$ cat src/rtl/latch_ctl_pkg.sv
// Shared types and elaboration helpers for the latch bank arbiter.
package latch_ctl_pkg;

   typedef enum logic [1:0] {
      IDLE  = 2'd0,
      SETUP = 2'd1,
      OPEN  = 2'd2,
      HOLD  = 2'd3
   } latch_phase_t;

   typedef enum logic {
      XACT_WRITE = 1'b0,
      XACT_CLR   = 1'b1
   } latch_xact_t;

   // Every phase must last at least one cycle or lat_en/lat_rst could glitch.
   function automatic bit phase_len_ok(int setup_cyc, int open_cyc, int hold_cyc);
      return (setup_cyc >= 1) && (open_cyc >= 1) && (hold_cyc >= 1);
   endfunction

   function automatic int max3(int a, int b, int c);
      int m;
      m = a;
      if (b > m) m = b;
      if (c > m) m = c;
      return m;
   endfunction

endpackage

$ cat src/rtl/latch_bank_arbiter_rr.sv
// Combinational round-robin pick: first asserted request at or after ptr, wrapping.
module rr_arbiter #(
   parameter int NREQ = 4,
   parameter int PW   = $clog2(NREQ)
) (
   input  logic [NREQ-1:0] req,
   input  logic [PW-1:0]   ptr,
   output logic [NREQ-1:0] grant,
   output logic [PW-1:0]   idx,
   output logic            valid
);

   function automatic logic [PW-1:0] slot(logic [PW-1:0] base, int off);
      int s;
      s = int'(base) + off;
      if (s >= NREQ) s = s - NREQ;
      return PW'(s);
   endfunction

   always_comb begin
      grant = '0;
      idx   = '0;
      valid = 1'b0;
      for (int k = 0; k < NREQ; k++) begin
         if (!valid && req[slot(ptr, k)]) begin
            valid              = 1'b1;
            grant[slot(ptr, k)] = 1'b1;
            idx                = slot(ptr, k);
         end
      end
   end

endmodule

$ cat src/rtl/latch_bank_arbiter.sv
// Shares one latch bank between NREQ writers: round-robin pick, then a
// setup/open/hold enable sequence with an ack to the writer, or a bank clear.
//
//   state | meaning
//   IDLE  | nothing in flight, bank untouched
//   SETUP | lat_d (or clear) presented, enable still low
//   OPEN  | lat_en high for a write, lat_rst low for a clear
//   HOLD  | enable low, lat_d held; ack in the last cycle of a write
module latch_bank_arbiter
   import latch_ctl_pkg::*;
#(
   parameter int N         = 32,
   parameter int NREQ      = 4,
   parameter int SETUP_CYC = 1,
   parameter int OPEN_CYC  = 1,
   parameter int HOLD_CYC  = 1
) (
   input  logic              clk,
   input  logic              rst,
   input  logic [NREQ-1:0]   req,
   input  logic [NREQ*N-1:0] wdata,
   input  logic              clr,
   output logic [NREQ-1:0]   gnt,
   output logic [NREQ-1:0]   ack,
   output logic              lat_en,
   output logic [N-1:0]      lat_d,
   output logic              lat_rst,
   output logic              busy
);

   localparam int PW      = $clog2(NREQ);
   localparam int MAX_CYC = max3(SETUP_CYC, OPEN_CYC, HOLD_CYC);
   localparam int CW      = $clog2(MAX_CYC + 1);

   localparam logic [CW-1:0] SETUP_LD = CW'(SETUP_CYC - 1);
   localparam logic [CW-1:0] OPEN_LD  = CW'(OPEN_CYC - 1);
   localparam logic [CW-1:0] HOLD_LD  = CW'(HOLD_CYC - 1);
   localparam logic [PW-1:0] PTR_LAST = PW'(NREQ - 1);

   generate
      if (!phase_len_ok(SETUP_CYC, OPEN_CYC, HOLD_CYC)) begin : g_bad_phase_len
         $error("latch_bank_arbiter: SETUP_CYC, OPEN_CYC and HOLD_CYC must all be >= 1");
      end
   endgenerate

   latch_phase_t      state, state_nxt;
   latch_xact_t       xact, xact_nxt;
   logic [CW-1:0]     cnt, cnt_nxt;
   logic [PW-1:0]     ptr;
   logic              clr_pend;
   logic              clr_cand;
   logic              clr_retire;
   logic              phase_done;
   logic              arb_go;
   logic [NREQ-1:0]   gnt_q;
   logic [NREQ-1:0]   win_oh;
   logic [PW-1:0]     win_idx;
   logic              win_valid;
   logic [N-1:0]      win_data;

   rr_arbiter #(
      .NREQ (NREQ),
      .PW   (PW)
   ) u_rr (
      .req   (req),
      .ptr   (ptr),
      .grant (win_oh),
      .idx   (win_idx),
      .valid (win_valid)
   );

   always_comb begin
      win_data = '0;
      for (int i = 0; i < NREQ; i++) begin
         if (win_oh[i]) win_data = wdata[i*N +: N];
      end
   end

   assign phase_done = (cnt == '0);
   // A clear that is finishing its own HOLD must not win the arbitration it retires at.
   assign clr_cand   = clr_pend && !((state == HOLD) && (xact == XACT_CLR));
   assign clr_retire = (state == HOLD) && phase_done && (xact == XACT_CLR);

   always_comb begin
      state_nxt = state;
      cnt_nxt   = cnt;
      arb_go    = 1'b0;
      xact_nxt  = xact;
      unique case (state)
         IDLE: begin
            if (win_valid || clr_cand) begin
               state_nxt = SETUP;
               cnt_nxt   = SETUP_LD;
               arb_go    = 1'b1;
            end
         end
         SETUP: begin
            if (phase_done) begin
               state_nxt = OPEN;
               cnt_nxt   = OPEN_LD;
            end else begin
               cnt_nxt = cnt - CW'(1);
            end
         end
         OPEN: begin
            if (phase_done) begin
               state_nxt = HOLD;
               cnt_nxt   = HOLD_LD;
            end else begin
               cnt_nxt = cnt - CW'(1);
            end
         end
         HOLD: begin
            if (phase_done) begin
               if (win_valid || clr_cand) begin
                  state_nxt = SETUP;
                  cnt_nxt   = SETUP_LD;
                  arb_go    = 1'b1;
               end else begin
                  state_nxt = IDLE;
               end
            end else begin
               cnt_nxt = cnt - CW'(1);
            end
         end
         default: state_nxt = IDLE;
      endcase
      if (arb_go) xact_nxt = clr_cand ? XACT_CLR : XACT_WRITE;
   end

   always_ff @(posedge clk or negedge rst) begin
      if (!rst) begin
         state    <= IDLE;
         xact     <= XACT_WRITE;
         cnt      <= '0;
         ptr      <= '0;
         clr_pend <= 1'b0;
         gnt_q    <= '0;
         lat_d    <= '0;
         lat_en   <= 1'b0;
         lat_rst  <= 1'b1;
      end else begin
         state    <= state_nxt;
         xact     <= xact_nxt;
         cnt      <= cnt_nxt;
         clr_pend <= clr || (clr_pend && !clr_retire);
         // Enables are flops decoded from the next phase so they track OPEN exactly.
         lat_en   <= (state_nxt == OPEN) && (xact_nxt == XACT_WRITE);
         lat_rst  <= !((state_nxt == OPEN) && (xact_nxt == XACT_CLR));
         if (arb_go) begin
            if (clr_cand) begin
               gnt_q <= '0;
               lat_d <= '0;
            end else begin
               gnt_q <= win_oh;
               lat_d <= win_data;
               ptr   <= (win_idx == PTR_LAST) ? '0 : win_idx + PW'(1);
            end
         end else if (state_nxt == IDLE) begin
            gnt_q <= '0;
         end
      end
   end

   assign gnt  = gnt_q;
   assign ack  = ((state == HOLD) && phase_done && (xact == XACT_WRITE)) ? gnt_q : '0;
   assign busy = (state != IDLE);

endmodule

$ cat config.mk
export PLATFORM = ihp-sg13g2
export DESIGN_NAME = latch_bank_arbiter
export DESIGN_NICKNAME = d
export VERILOG_FILES = /design/src/rtl/latch_ctl_pkg.sv /design/src/rtl/latch_bank_arbiter_rr.sv /design/src/rtl/latch_bank_arbiter.sv
export SDC_FILE = /design/constraint.sdc
export NUM_CORES = 1
export LEC_CHECK = 0
export BUFFER_PORTS_ARGS = -buffer_cell sg13g2_buf_2
export CORE_MARGIN = 20
export CORE_UTILIZATION = 47
export CTS_CLUSTER_SIZE = 4
export DETAILED_ROUTE_END_ITERATION = 10
export PLACE_DENSITY_LB_ADDON = 0.05
export SYNTH_ARGS = -nofsm -noshare
export SYNTH_HDL_FRONTEND = slang
export SYNTH_SLANG_ARGS = --single-unit
$ cat constraint.sdc
create_clock -name clk -period 1.45 [get_ports clk]
set_input_delay 0.0725 -clock clk [delete_from_list [all_inputs] [get_ports clk]]
set_output_delay 0.0725 -clock clk [all_outputs]
set_load 0.1 [all_outputs]
* Word level (Yosys, flattened, before mapping)
Index checks and enable logic that the tools add are counted.
Widths: inputs -> output; s select.
** Storage, ports and cells
- Output and inout bits :: 43
- Register bits after elaboration :: 45
- Input port bits :: 135
- Logic and storage cells :: 136
** Cells by class
- Bitwise logic cells :: 7
- Reductions and logical operators :: 29
- Equal/unequal tests :: 5
- Muxes and demuxes :: 61
- $add $sub $neg :: 9
- Order comparisons :: 16
** Operators with widths (number)
- $mux 32 :: 5
- $mux 2 :: 17
- $mux 4 :: 8
- $lt 2x3->1 const B :: 8
- $mux 1 :: 20
- $logic_and 1x1->1 :: 15
- $or 4x4->4 :: 3
- $ge 3x3->1 const B :: 3
- $bmux 1 s2 :: 4
- $demux 1 s2 :: 4
- $eq 2x2->1 const B :: 4
- $ge 2x1->1 const B :: 4
- $pmux 2 s4 :: 1
- $sub 2x1->2 const B :: 4
- $add 2x2->3 const B :: 2
- $logic_not 1->1 :: 6
- $logic_not 2->1 :: 2
- $not 1->1 :: 4
- $reduce_bool 2->1 :: 2
- $add 2x1->3 const B :: 1
- $ge 2x3->1 const B :: 1
- $pmux 1 s3 :: 1
- $add 2x1->2 const B :: 1
- $eq 2x1->1 const B :: 1
- 5 further kinds :: 6

* Logic depth before layout (Yosys ltp)
Gate-level depths: netlist (run 1).
- Word-level depth :: 25
- Gate-level depth with buffers :: 8
- Mapped depth without buffers :: 5

* Cells and area by module
A second synthesis (run 1) with hierarchy kept.
** Second synthesis, totals
- Cell total of the unflattened synthesis :: 339
- Area, all modules :: 5276.1 um^2
** By module, submodules not included
- latch_bank_arbiter :: seq. area each 2155.5 um^2, cells each 307, instances 1, area each 4964.0 um^2
- rr_arbiter :: seq. area each 0.0 um^2, cells each 32, instances 1, area each 312.1 um^2

* Least setup slack after synthesis (run 1)
Ideal clock, no wire load.
- Kind :: register -> register
- Start point :: reg state[1]
- End point :: reg lat_d[0]
- Buffers on the path :: 1
- Setup slack :: 0.250 ns
- Arrival :: 1.077 ns
- Cell stages (with the launch flop) :: 7
- Data required time :: 1.327 ns
- Library setup time :: 0.123 ns
- Cells stage by stage :: dfrbpq_1 > nand3_1 > and2_2 > nor4_2 > buf_8 > a22oi_1 > nand3_1
** On the way
- Longest elaborated chain between the ends :: 8
- Elaborated cells on any way between the ends :: 10
- Classes of those cells :: eq/ne (1); mux (4); reduce/logical (5)
** Ends and longest elaborated chain
- start: declaration :: line latch_bank_arbiter.sv:46 : latch_phase_t state, state_nxt;
- start signal: assignment :: line latch_bank_arbiter.sv:143 : state <= state_nxt;
- $eq 2x2->1 :: line latch_bank_arbiter.sv:81, latch_bank_arbiter.sv:89
- $logic_and 1x1->1 :: line latch_bank_arbiter.sv:81 : assign clr_cand = clr_pend && !((state == HOLD) && (xact == XACT_CLR));
- $logic_not 1->1 :: line latch_bank_arbiter.sv:81
- $logic_and 1x1->1 :: line latch_bank_arbiter.sv:81
- $logic_or 1x1->1 :: line latch_bank_arbiter.sv:91, latch_bank_arbiter.sv:115
- $mux 1 :: line latch_bank_arbiter.sv:91, latch_bank_arbiter.sv:115
- $mux 1 :: line latch_bank_arbiter.sv:114 : if (phase_done) begin
- $pmux 1 s2 :: line latch_bank_arbiter.sv:89 : unique case (state)
- end signal: assignment :: line latch_bank_arbiter.sv:156 : lat_d <= win_data;
- end: declaration :: line latch_bank_arbiter.sv:26 : output logic [N-1:0] lat_d,
Several ways; a longest one is shown, not always the timed one.
A chain may end at the register's enable or synchronous reset.

* Worst setup path after layout (run 1)
- Start point :: reg ptr[1]
- End point :: reg lat_d[24]
** On the way
- Longest elaborated chain between the ends :: 19
- Elaborated cells on any way between the ends :: 73
- Classes of those cells :: add/sub (7); order compare (12); mux (40); bitwise (3); reduce/logical (11)
** Ends and longest elaborated chain
- start: declaration :: line latch_bank_arbiter.sv:49 : logic [PW-1:0] ptr;
- start signal: assignment :: line latch_bank_arbiter.sv:157 : ptr <= (win_idx == PTR_LAST) ? '0 : win_idx + PW'(1);
- $add 2x1->3 (tied with other cells) :: line latch_bank_arbiter_rr.sv:15 : s = int'(base) + off;
- $ge 3x3->1 (tied with other cells) :: line latch_bank_arbiter_rr.sv:16 : if (s >= NREQ) s = s - NREQ;
- $mux 2 (tied with other cells) :: line latch_bank_arbiter_rr.sv:16
- $mux 2 (tied with other cells) :: line latch_bank_arbiter_rr.sv:25 : if (!valid && req[slot(ptr, k)]) begin
- $lt 2x3->1 (not written as such) (tied with other cells) :: line latch_bank_arbiter_rr.sv:27 : grant[slot(ptr, k)] = 1'b1;
- $logic_and 1x1->1 (not written as such) (tied with other cells) :: line latch_bank_arbiter_rr.sv:27
- $mux 1 (not written as such) (tied with other cells) :: line latch_bank_arbiter_rr.sv:27
- $demux 1 s2 (tied with other cells) :: line latch_bank_arbiter_rr.sv:27
- $or 4x4->4 (no source line) / $logic_not 1->1 (equally long branches)
- $mux 4 / $logic_and 1x1->1 (equally long branches) :: line latch_bank_arbiter_rr.sv:25
- $or 4x4->4 (no source line) / $mux 1 (equally long branches)
- $mux 4 / $logic_not 1->1 (equally long branches) :: line latch_bank_arbiter_rr.sv:25
- $or 4x4->4 (no source line) / $logic_and 1x1->1 (equally long branches)
- $mux 4 :: line latch_bank_arbiter_rr.sv:25
- $mux 32 (4 in series) :: line latch_bank_arbiter.sv:75 : if (win_oh[i]) win_data = wdata[i*N +: N];
- $mux 32 :: line latch_bank_arbiter.sv:151 : if (clr_cand) begin
Several ways; a longest one is shown, not always the timed one. The select of a mux whose other input is x is not followed.

==> flow_metrics.tcl, run 1 <==
set metrics [dict create \
    status "completed" \
    power.leakage_nw 271.3 \
    crit_path_start_kind "flip-flop" \
    netlist_instances 360 \
    wl_metal2_microns 7670 \
    clk_pin_slew_ps 50 \
    cts.sink_count 44 \
    n_antenna_cell 0 \
    nWellTaps 0 \
    final.setup_skew_ps 5.515 \
    grt_max_degree 9 \
    syn2layout_area_growth_pct 33.07 \
    totalWireLength_microns 15230 \
    whs_path_depth 3 \
    num_io_pins 178 \
    powerDensity_nw_per_um2 848.0 \
    viasPerCell 5.540 \
    critPathTopFamily "buffers and inverters" \
    ys.flop_type "dfrbpq_1" \
    setup_viol 0 \
    period_minus_slack_ps 1314 \
    vias 3202 \
    multi_input_area_sq_um 2491 \
    relSlewSlack_pct 90.89 \
    fp-row-count 27 \
    syn_avg_cell_area_sq_um 14.48 \
    dr_wl_metal4_microns 502 \
    insertion_delay_ps 220 \
    pre_cts_ws_ps 132.5 \
    synth_cell_type_count 28 \
    design.die.area_sq_um 21120 \
    setup_ws_ps 135.6 \
    crit_top_cell "buf_1" \
    worstHoldStart "wdata[58]" \
    hold_viol 0 \
    worst_path_max_delay_cell "dfrbpq_1" \
    htree_levels 3 \
    startpoint "ptr[1]" \
    finalCritPeriodShare_pct 90.65 \
    portBuffers 177 \
    synth_area_leaders "dfrbpq_1 (41%), nand2_1 (9.3%), a22oi_1 (7.3%), o21ai_1 (6.8%), and2_1 (6.4%)" \
    fmax_mhz 760.8 \
    cp.arrival_ps 1410 \
    cts_max_path_buffers 2 \
    p_total_mw 5.882 \
    n_fill_cell 618 \
    drt_iter0_drc 172 \
    yosysWarnings 1 \
    cap_viol_max_count 0 \
    synthTopCellsByCount "nand2_1 (67), dfrbpq_1 (44), o21ai_1 (39), and2_1 (37)" \
    overflow 0 \
    crit_buf_inv 3 \
    worst_pin_slew_ps 228.4 \
    dp_hpwl_microns 12840 \
    drv_fanout 0 \
    cts_tree "done" \
    synth_area_sq_um 5213 \
    r2r.worst_path.cells 8 \
    metal3WireLength_microns 7059 \
    start_util_pct 48.59 \
    reg2reg_from "ptr[1]" \
    finalMaxSlewViolations 0 \
    seqCellArea_sq_um 2156 \
    drc 0 \
    syn_nets 495 \
    drt_pass1_iterations 4 \
    drive_gt1_share_pct 35.99 \
    end_kind "flip-flop" \
    globalplace.congestion 0.5838 \
    hold_class "in -> reg" \
    grt_pass1_vias 3356 \
    grt_pass1_wl_microns 22580 \
    die_w_microns 145.3 \
    cts_buffers 9 \
    core_sq_um 10730 \
    yosysMostFrequentCell "nand2_1" \
    worst_ep_required_time_ps 1550 \
    path_cells "buf_1 -> nor2b_1 -> a221oi_1 -> buf_2 -> buf_1 -> nor2_1 -> o21ai_1 -> nand3_1" \
    critPathKind "reg -> reg" \
    ys_ff_latch 44 \
    synth.top_cell.area_share_pct 41.36 \
    synth_top_cell_by_area "dfrbpq_1" \
    fin_nets 711 \
    wire_per_inst_microns 26.35 \
    path_depth 8 \
    seq_area_frac_synth_pct 41.36 \
    die_h_microns 145.3 \
    crit_path_max_incr_delay_ps 220 \
    postRouteAntennaNets 0 \
    peakVddDrop_v 0.01605 \
    cts-root-buf "buf_4" \
    crit_path_max_fanout 8 \
    grt_antenna_before_repair 0 \
    grt_util_all_layers_pct 9.573 \
]
==> sequential cells by signal (all words and copies together), names as in the netlist <==
register / flops
gnt: 4
ptr: 2
lat_rst: 1
clr_pend: 1
lat_en: 1
lat_d: 32
xact: 1
state: 2
==> cell families (layout without fill, tap and decap cells) <==
| logic type | Yosys count | in the layout | synth area share, % |
|---|---|---|---|
| AO/OA/AOI/OAI | 86 | 86 | 16.86 |
| flip-flops | 44 | 44 | 41.36 |
| buffers and inverters | 37 | 255 | 10.86 |
| AND/OR/NAND/NOR | 190 | 190 | 30.01 |
| multiplexers | 1 | 1 | 0.3482 |
| XOR/XNOR | 2 | 2 | 0.5571 |
==> tightest hold or removal path: cells and delay by family <==
kind / cells / cell delay, ps
buffers and inverters: 1 / 60
AND/OR/NAND/NOR: 2 / 90
==> final cells by class <==
class                      count  area share (%)
clock buffer                   9           1.883
timing repair buffer         234           30.19
sequential                    44           31.08
clock inverter                 4          0.3139
inverter                       8          0.6278
multi-input combinational    279           35.91
==> report_power, final <==
part,switching [mW],internal (mW)
clock,0.274,0.237
sequential,0.150,2.18
combinational,2.08,0.955
==> per-stage QoR <==
stage	util (%)	hold WS, ps	area (sq um)	instances	setup TNS [ps]
after floorplan	-	169.3	5213	360	0
after global placement	62.83	232.1	6741	561	0
after detailed placement	62.83	244.8	6741	561	0
after CTS	64.25	0.6883	6893	574	0
after global routing	64.65	13.01	6936	578	-12.44
final	64.65	31.14	6936	578	0
==> cells in the final DEF, fill, tap and decap left out, drive strengths merged <==
master         n
and2          38
dlygate4sd3    1
a21o           4
dfrbpq        44
and3           2
nor3           3
a22oi         35
o21ai         39
nand2         67
or2            1
a221oi         3
nor4           1
xnor2          1
nand3         33
nor2          37
a21oi          5
nor2b          3
nand2b         5
xor2           1
inv           12
buf          242
mux2           1
==> path summary, 6_finish.rpt <==
path / slack [ps] / to
max: 140 / lat_d[24]
min: 30 / lat_d[26]
max reg2reg: 140 / lat_d[24]
min reg2reg: 310 / lat_en
max in group asynchronous: 920 / state[0]
min in group asynchronous: 90 / lat_d[17]
==> per-layer routing <==
layer	GRT usage (%)	part of all wire [%]
Metal3	15.63	46
Metal2	23.62	50
Metal5	0	0
Metal4	0	3.3
==> repair_timing <==
action / in CTS / in global routing
hold endpoints to repair: 0 / 1
setup buffers: 0 / 3
hold buffers: 0 / 1
resized for setup: 0 / 2
setup endpoints to repair: 0 / 12
Note: power is estimated with default switching activity, not from simulation.
==> run 2: changes to the inputs <==
--- a/config.mk
+++ b/config.mk
@@ -5,12 +5,15 @@
 export SDC_FILE = /design/constraint.sdc
 export NUM_CORES = 1
 export LEC_CHECK = 0
+export ABC_AREA = 1
 export BUFFER_PORTS_ARGS = -buffer_cell sg13g2_buf_2
 export CORE_MARGIN = 20
-export CORE_UTILIZATION = 47
+export CORE_UTILIZATION = 51
 export CTS_CLUSTER_SIZE = 4
 export DETAILED_ROUTE_END_ITERATION = 10
 export PLACE_DENSITY_LB_ADDON = 0.05
+export RECOVER_POWER = 25
+export SLEW_MARGIN = 20
 export SYNTH_ARGS = -nofsm -noshare
 export SYNTH_HDL_FRONTEND = slang
 export SYNTH_SLANG_ARGS = --single-unit
==> flow_metrics.tcl, run 2 <==
set metrics [dict create \
    crit_path_start_kind "flip-flop" \
    wire_per_inst_microns 23.78 \
    cts_max_path_buffers 2 \
    grt_max_degree 9 \
    period_minus_slack_ps 1593 \
    fin_area_sq_um 10330 \
    die_w_microns 156.7 \
    reg2reg_from "ptr[0]" \
    drt_pass1_iterations 4 \
    design.die.area_sq_um 24560 \
    cts_tree "done" \
    totalWireLength_microns 19770 \
    ys_ff_latch 44 \
    worst_ep_required_time_ps 1560 \
    synth.top_cell.area_share_pct 31.03 \
    portBuffers 177 \
    grt_setup_unrepaired "yes" \
    syn_nets 689 \
    hold_viol 0 \
    startpoint "ptr[0]" \
    layout_commonest_cell "buf_2" \
    die_h_microns 156.7 \
    fin_nets 964 \
    powerDensity_nw_per_um2 993.0 \
    insertion_delay_ps 230 \
    ys.flop_type "dfrbpq_1" \
    start_util_pct 52.74 \
    relSlewSlack_pct 90.83 \
    synth_area_leaders "dfrbpq_1 (31%), nand2_1 (15%), nor3_2 (14%), nand3_1 (10%), inv_1 (6.4%)" \
    synth_cell_type_count 23 \
    cts.sink_count 44 \
    crit_path_max_fanout 8 \
    seq_area_frac_synth_pct 31.03 \
    worstHoldStart "wdata[107]" \
    grt_pass1_wl_microns 29140 \
    fin_util_pct 78.43 \
    nWellTaps 0 \
    cp.arrival_ps 1700 \
    drv_fanout 0 \
    cts-root-buf "buf_4" \
    n_antenna_cell 0 \
    cap_viol_max_count 0 \
    drc 0 \
    status "complete, but fails checks" \
    dp_hpwl_microns 15650 \
    worst_pin_slew_ps 230.0 \
    drive_gt1_share_pct 43.32 \
    overflow 0 \
    synth_area_sq_um 6947 \
    pre_cts_ws_ps -179.9 \
    critPathKind "reg -> reg" \
    grt_antenna_before_repair 0 \
    post_dp_cell_area_sq_um 9125 \
    fp-row-count 30 \
    synth_top_cell_by_area "dfrbpq_1" \
    setup_ws_ps -143.2 \
    num_io_pins 178 \
    htree_levels 3 \
    grt_pass1_vias 4429 \
    synthTopCellsByCount "nand2_1 (143), inv_1 (82), nand3_1 (78), nor3_2 (61)" \
    peakVddDrop_v 0.02486 \
    postRouteAntennaNets 0 \
    cts_buffers 9 \
    largest_reg_flops 32 \
    yosysMostFrequentCell "nand2_1" \
    syn_avg_cell_area_sq_um 12.54 \
    core_sq_um 13170 \
    largest-register "lat_d" \
    hold_class "in -> reg" \
    hold_ws_ps 105.0 \
    vias 4310 \
    final_cell_mix "buf_2 (186), nand2_1 (128), inv_1 (86)" \
    viasPerCell 5.187 \
    drt_iter0_drc 219 \
    fmax_mhz 627.7 \
    end_kind "flip-flop" \
    yosysWarnings 1 \
    power.leakage_nw 268.2 \
    globalplace.congestion 0.5927 \
    syn2layout_area_growth_pct 48.71 \
    final.setup_skew_ps 8.104 \
    setup_viol 35 \
    finalCritPeriodShare_pct 109.9 \
    violations "setup timing" \
    netlist_instances 554 \
    clk_pin_slew_ps 50 \
    grt_util_all_layers_pct 10.54 \
    finalMaxSlewViolations 0 \
]
## run 2: cell types whose count changed in the layout (fill, tap and decap cells not counted), sizes merged, moves of 33 or more
cell | previous run | this run
buf | 242 | 305
o21ai | 39 | 6
inv | 12 | 90
a22oi | 35 | 0
nand2 | 67 | 151
nor2b | 3 | 36
nor3 | 3 | 68
and2 | 38 | 0
nand3 | 33 | 78
## run 2: worst max-delay path, cell delays in order, from the launching register on
cell and delay (ps):
dfrbpq_2 260, inv_4 60, nand2_2 40, nand3_1 130, nand2_2 80, nand3_1 160, buf_2 130, nor3_2 120
nor3_2 90, buf_8 110, buf_1 80, nor3_2 110, nor2_2 70, nand2_1 40
## run 2: cell type report
class / count / area (sq um)
Inverter: 86 / 506.2
Multi-Input combinational cell: 391 / 3787
Clock inverter: 4 / 21.77
Fill cell: 607 / 2841
Clock buffer: 9 / 130.6
Timing Repair Buffer: 297 / 3727
Sequential cell: 44 / 2159
## run 2: power by group
group / total, mW / internal, mW / switching, mW
logic: 7.35 / 3.50 / 3.85
clock network: 0.535 / 0.237 / 0.298
registers: 2.37 / 2.22 / 0.154
## run 2: final timing paths
check	cells past startpoint	slack (ps)	end
min in group asynchronous	1	150	lat_d[2]
min reg2reg	1	270	lat_en
min	5	100	lat_d[11]
max reg2reg	13	-140	lat_d[29]
max	13	-140	lat_d[29]
max in group asynchronous	3	770	lat_d[14]
## run 2: what timing repair did
item / 4_1_cts / 5_1_grt
setup endpoints to repair: 37 / 40
endpoints found under the hold margin: 1 / 0
resized for setup: 52 / 41
hold buffers: 1 / 0
pin swaps: 15 / 39
setup buffers: 15 / 19
## run 2: metal layers
metal   GRT usage, %  part of all wire [%]  up-vias  wire length [microns]
Metal4       0.09461                   3.0        2                    595
Metal3         15.87                    40      102                   7905
Metal2         27.59                    57     1896                  11250
Metal5             0                 0.046        -                      9
Metal1             -                     -     2310                      -
## run 2: stage by stage
stage               total power, mW  setup TNS (ps)  std cells
floorplan                     6.304               0        554
global placement              7.939           -3264        784
detailed placement            8.054           -4978        784
CTS                           9.547          -844.8        813
global route                  10.76           -5857        831
finish                        10.26           -2879        831
## run 2: cells by family (layout without fill, tap and decap cells)
family | count (synthesis) | count (layout) | synth area share (%)
AND/OR/NAND/NOR | 381 | 381 | 51.53
buffers and inverters | 119 | 396 | 15.98
flip-flops | 44 | 44 | 31.03
AO/OA/AOI/OAI | 8 | 8 | 1.045
XOR/XNOR | 2 | 2 | 0.4179
==> run 3: changes to the inputs <==
--- a/config.mk
+++ b/config.mk
@@ -8,7 +8,8 @@
 export ABC_AREA = 1
 export BUFFER_PORTS_ARGS = -buffer_cell sg13g2_buf_2
 export CORE_MARGIN = 20
-export CORE_UTILIZATION = 51
+export CORE_UTILIZATION = 52
+export CTS_BUF_LIST = sg13g2_buf_4
 export CTS_CLUSTER_SIZE = 4
 export DETAILED_ROUTE_END_ITERATION = 10
 export PLACE_DENSITY_LB_ADDON = 0.05
==> flow_metrics.tcl, run 3 (synthesis results as in run 2) <==
set metrics [dict create \
    status "complete, but fails checks" \
    violations "setup timing" \
    hold_class "in -> reg" \
    critPathTopFamily "simple AND/OR/NAND/NOR gates" \
    totalWireLength_microns 19610 \
    crit_top_cell "buf_8" \
    grt_pass1_vias 4386 \
    overflow 0 \
    path_depth 13 \
    setup_viol 37 \
    drv_fanout 0 \
    globalplace.congestion 0.5755 \
    cts-root-buf "buf_4" \
    largest_reg_flops 32 \
    wire_per_inst_microns 24.06 \
    htree_levels 3 \
    critPathKind "reg -> reg" \
    powerDensity_nw_per_um2 969.1 \
    path_cells "buf_8 -> xnor2_1 -> nand2_1 -> nand2_1 -> nor2_1 -> nor2b_2 -> nor3_2 -> buf_2 -> buf_8 -> buf_2 -> buf_8 -> nand2b_1 -> o21ai_1" \
    cts_buffers 9 \
    grt_antenna_before_repair 0 \
    relSlewSlack_pct 90.94 \
    drt_iter0_drc 214 \
    cts.sink_count 44 \
    final_cell_mix "buf_2 (187), nand2_1 (138), inv_1 (86)" \
    reg2reg_from "ptr[0]" \
    peakVddDrop_v 0.02675 \
    start_util_pct 55.01 \
    worst_ep_required_time_ps 1540 \
    crit_path_max_fanout 7 \
    fin_tns_setup_ps -3711 \
    startpoint "ptr[0]" \
    cts_max_path_buffers 2 \
    final.setup_skew_ps 9.964 \
    finalMaxSlewViolations 0 \
    layout_commonest_cell "buf_2" \
    clk_pin_slew_ps 60 \
    crit_path_start_kind "flip-flop" \
    hold_ws_ps 88.27 \
    end_kind "flip-flop" \
    syn2layout_area_growth_pct 40.72 \
    power.leakage_nw 263.0 \
    crit_buf_inv 5 \
    fmax_mhz 627.4 \
    dp_hpwl_microns 16140 \
    postRouteAntennaNets 0 \
    num_io_pins 178 \
    grt_pass1_wl_microns 29470 \
    grt_setup_unrepaired "yes" \
    die_w_microns 155.6 \
    fp-row-count 29 \
    insertion_delay_ps 240 \
    rrSetupSlack_ps -140 \
    core_sq_um 12630 \
    hold_viol 0 \
    grt_util_all_layers_pct 10.83 \
    nWellTaps 0 \
    cap_viol_max_count 0 \
    setup_ws_ps -144.0 \
    fin_nets 948 \
    reg2reg_to "gnt[1]" \
    endpoint "gnt[1]" \
    p_total_mw 9.474 \
    drc 0 \
    die_h_microns 155.6 \
    cts_tree "done" \
    portBuffers 177 \
    cp.arrival_ps 1690 \
    drt_pass1_iterations 4 \
    viasPerCell 5.242 \
    period_minus_slack_ps 1594 \
    vias 4272 \
    drive_gt1_share_pct 41.23 \
    design.die.area_sq_um 24210 \
    worst_pin_slew_ps 227.1 \
    finalCritPeriodShare_pct 109.9 \
    r2r.worst_path.cells 13 \
    grt_max_degree 9 \
    worst_path_max_delay_cell "dfrbpq_2" \
    largest-register "lat_d" \
    n_antenna_cell 0 \
    crit_path_max_incr_delay_ps 230 \
]
## run 3: worst min-delay path, cell delays in order
cell and delay [ps]:
buf_2 60, inv_1 40, nor3_2 40, nor2_1 50, nand2_1 40
## run 3: report_power, final
part | switching (mW) | internal, mW
combinational | 3.71 | 2.85
clock | 0.314 | 0.237
sequential | 0.136 | 2.22
total | 4.16 | 5.31
## run 3: layout make-up
cell class | count | area, sq um
multi-input combinational | 391 | 3721
timing repair buffer | 281 | 3260
fill | 569 | 2852
sequential | 44 | 2159
inverter | 86 | 482.6
clock buffer | 9 | 130.6
clock inverter | 4 | 21.77
## run 3: per-layer routing
layer / GRT usage [%] / share of wire [%] / vias up / wire (microns)
Metal5: 0 / 0 / - / 0
Metal4: 0.3062 / 3.0 / 0 / 594
Metal3: 16.33 / 42 / 97 / 8169
Metal2: 28.15 / 55 / 1901 / 10850
Metal1: - / - / 2274 / -
## run 3: stage by stage
stage	cells	util, %	worst slack (ps)	area, sq um
6_report	815	77.41	-144.0	9776
3_3_place_gp	779	71.84	-82.34	9072
5_1_grt	815	77.41	-269.3	9776
4_1_cts	801	74.30	-99.87	9382
3_5_place_dp	780	71.90	-274.9	9079
2_1_floorplan	554	-	13.70	6951
## run 3: how the worst min path moves through the flow
stage | start | endpoint | slack (ps) | depth (start not counted)
6_report | wdata[97] | lat_d[1] | 90 | 5
5_1_grt | wdata[97] | lat_d[1] | 70 | 5
4_1_cts | clr | clr_pend | 1 | 2
3_3_place_gp | clr | clr_pend | 240 | 2
2_1_floorplan | rst | clr_pend | 170 | 0
3_5_place_dp | clr | clr_pend | 240 | 2
## run 3: timing repair
item,in CTS,in global routing
cloned,0,0
hold buffers,0,1
setup endpoints to repair,38,39
pin swaps,5,17
resized for setup,16,34
setup buffers,8,13
hold endpoints to repair,0,1
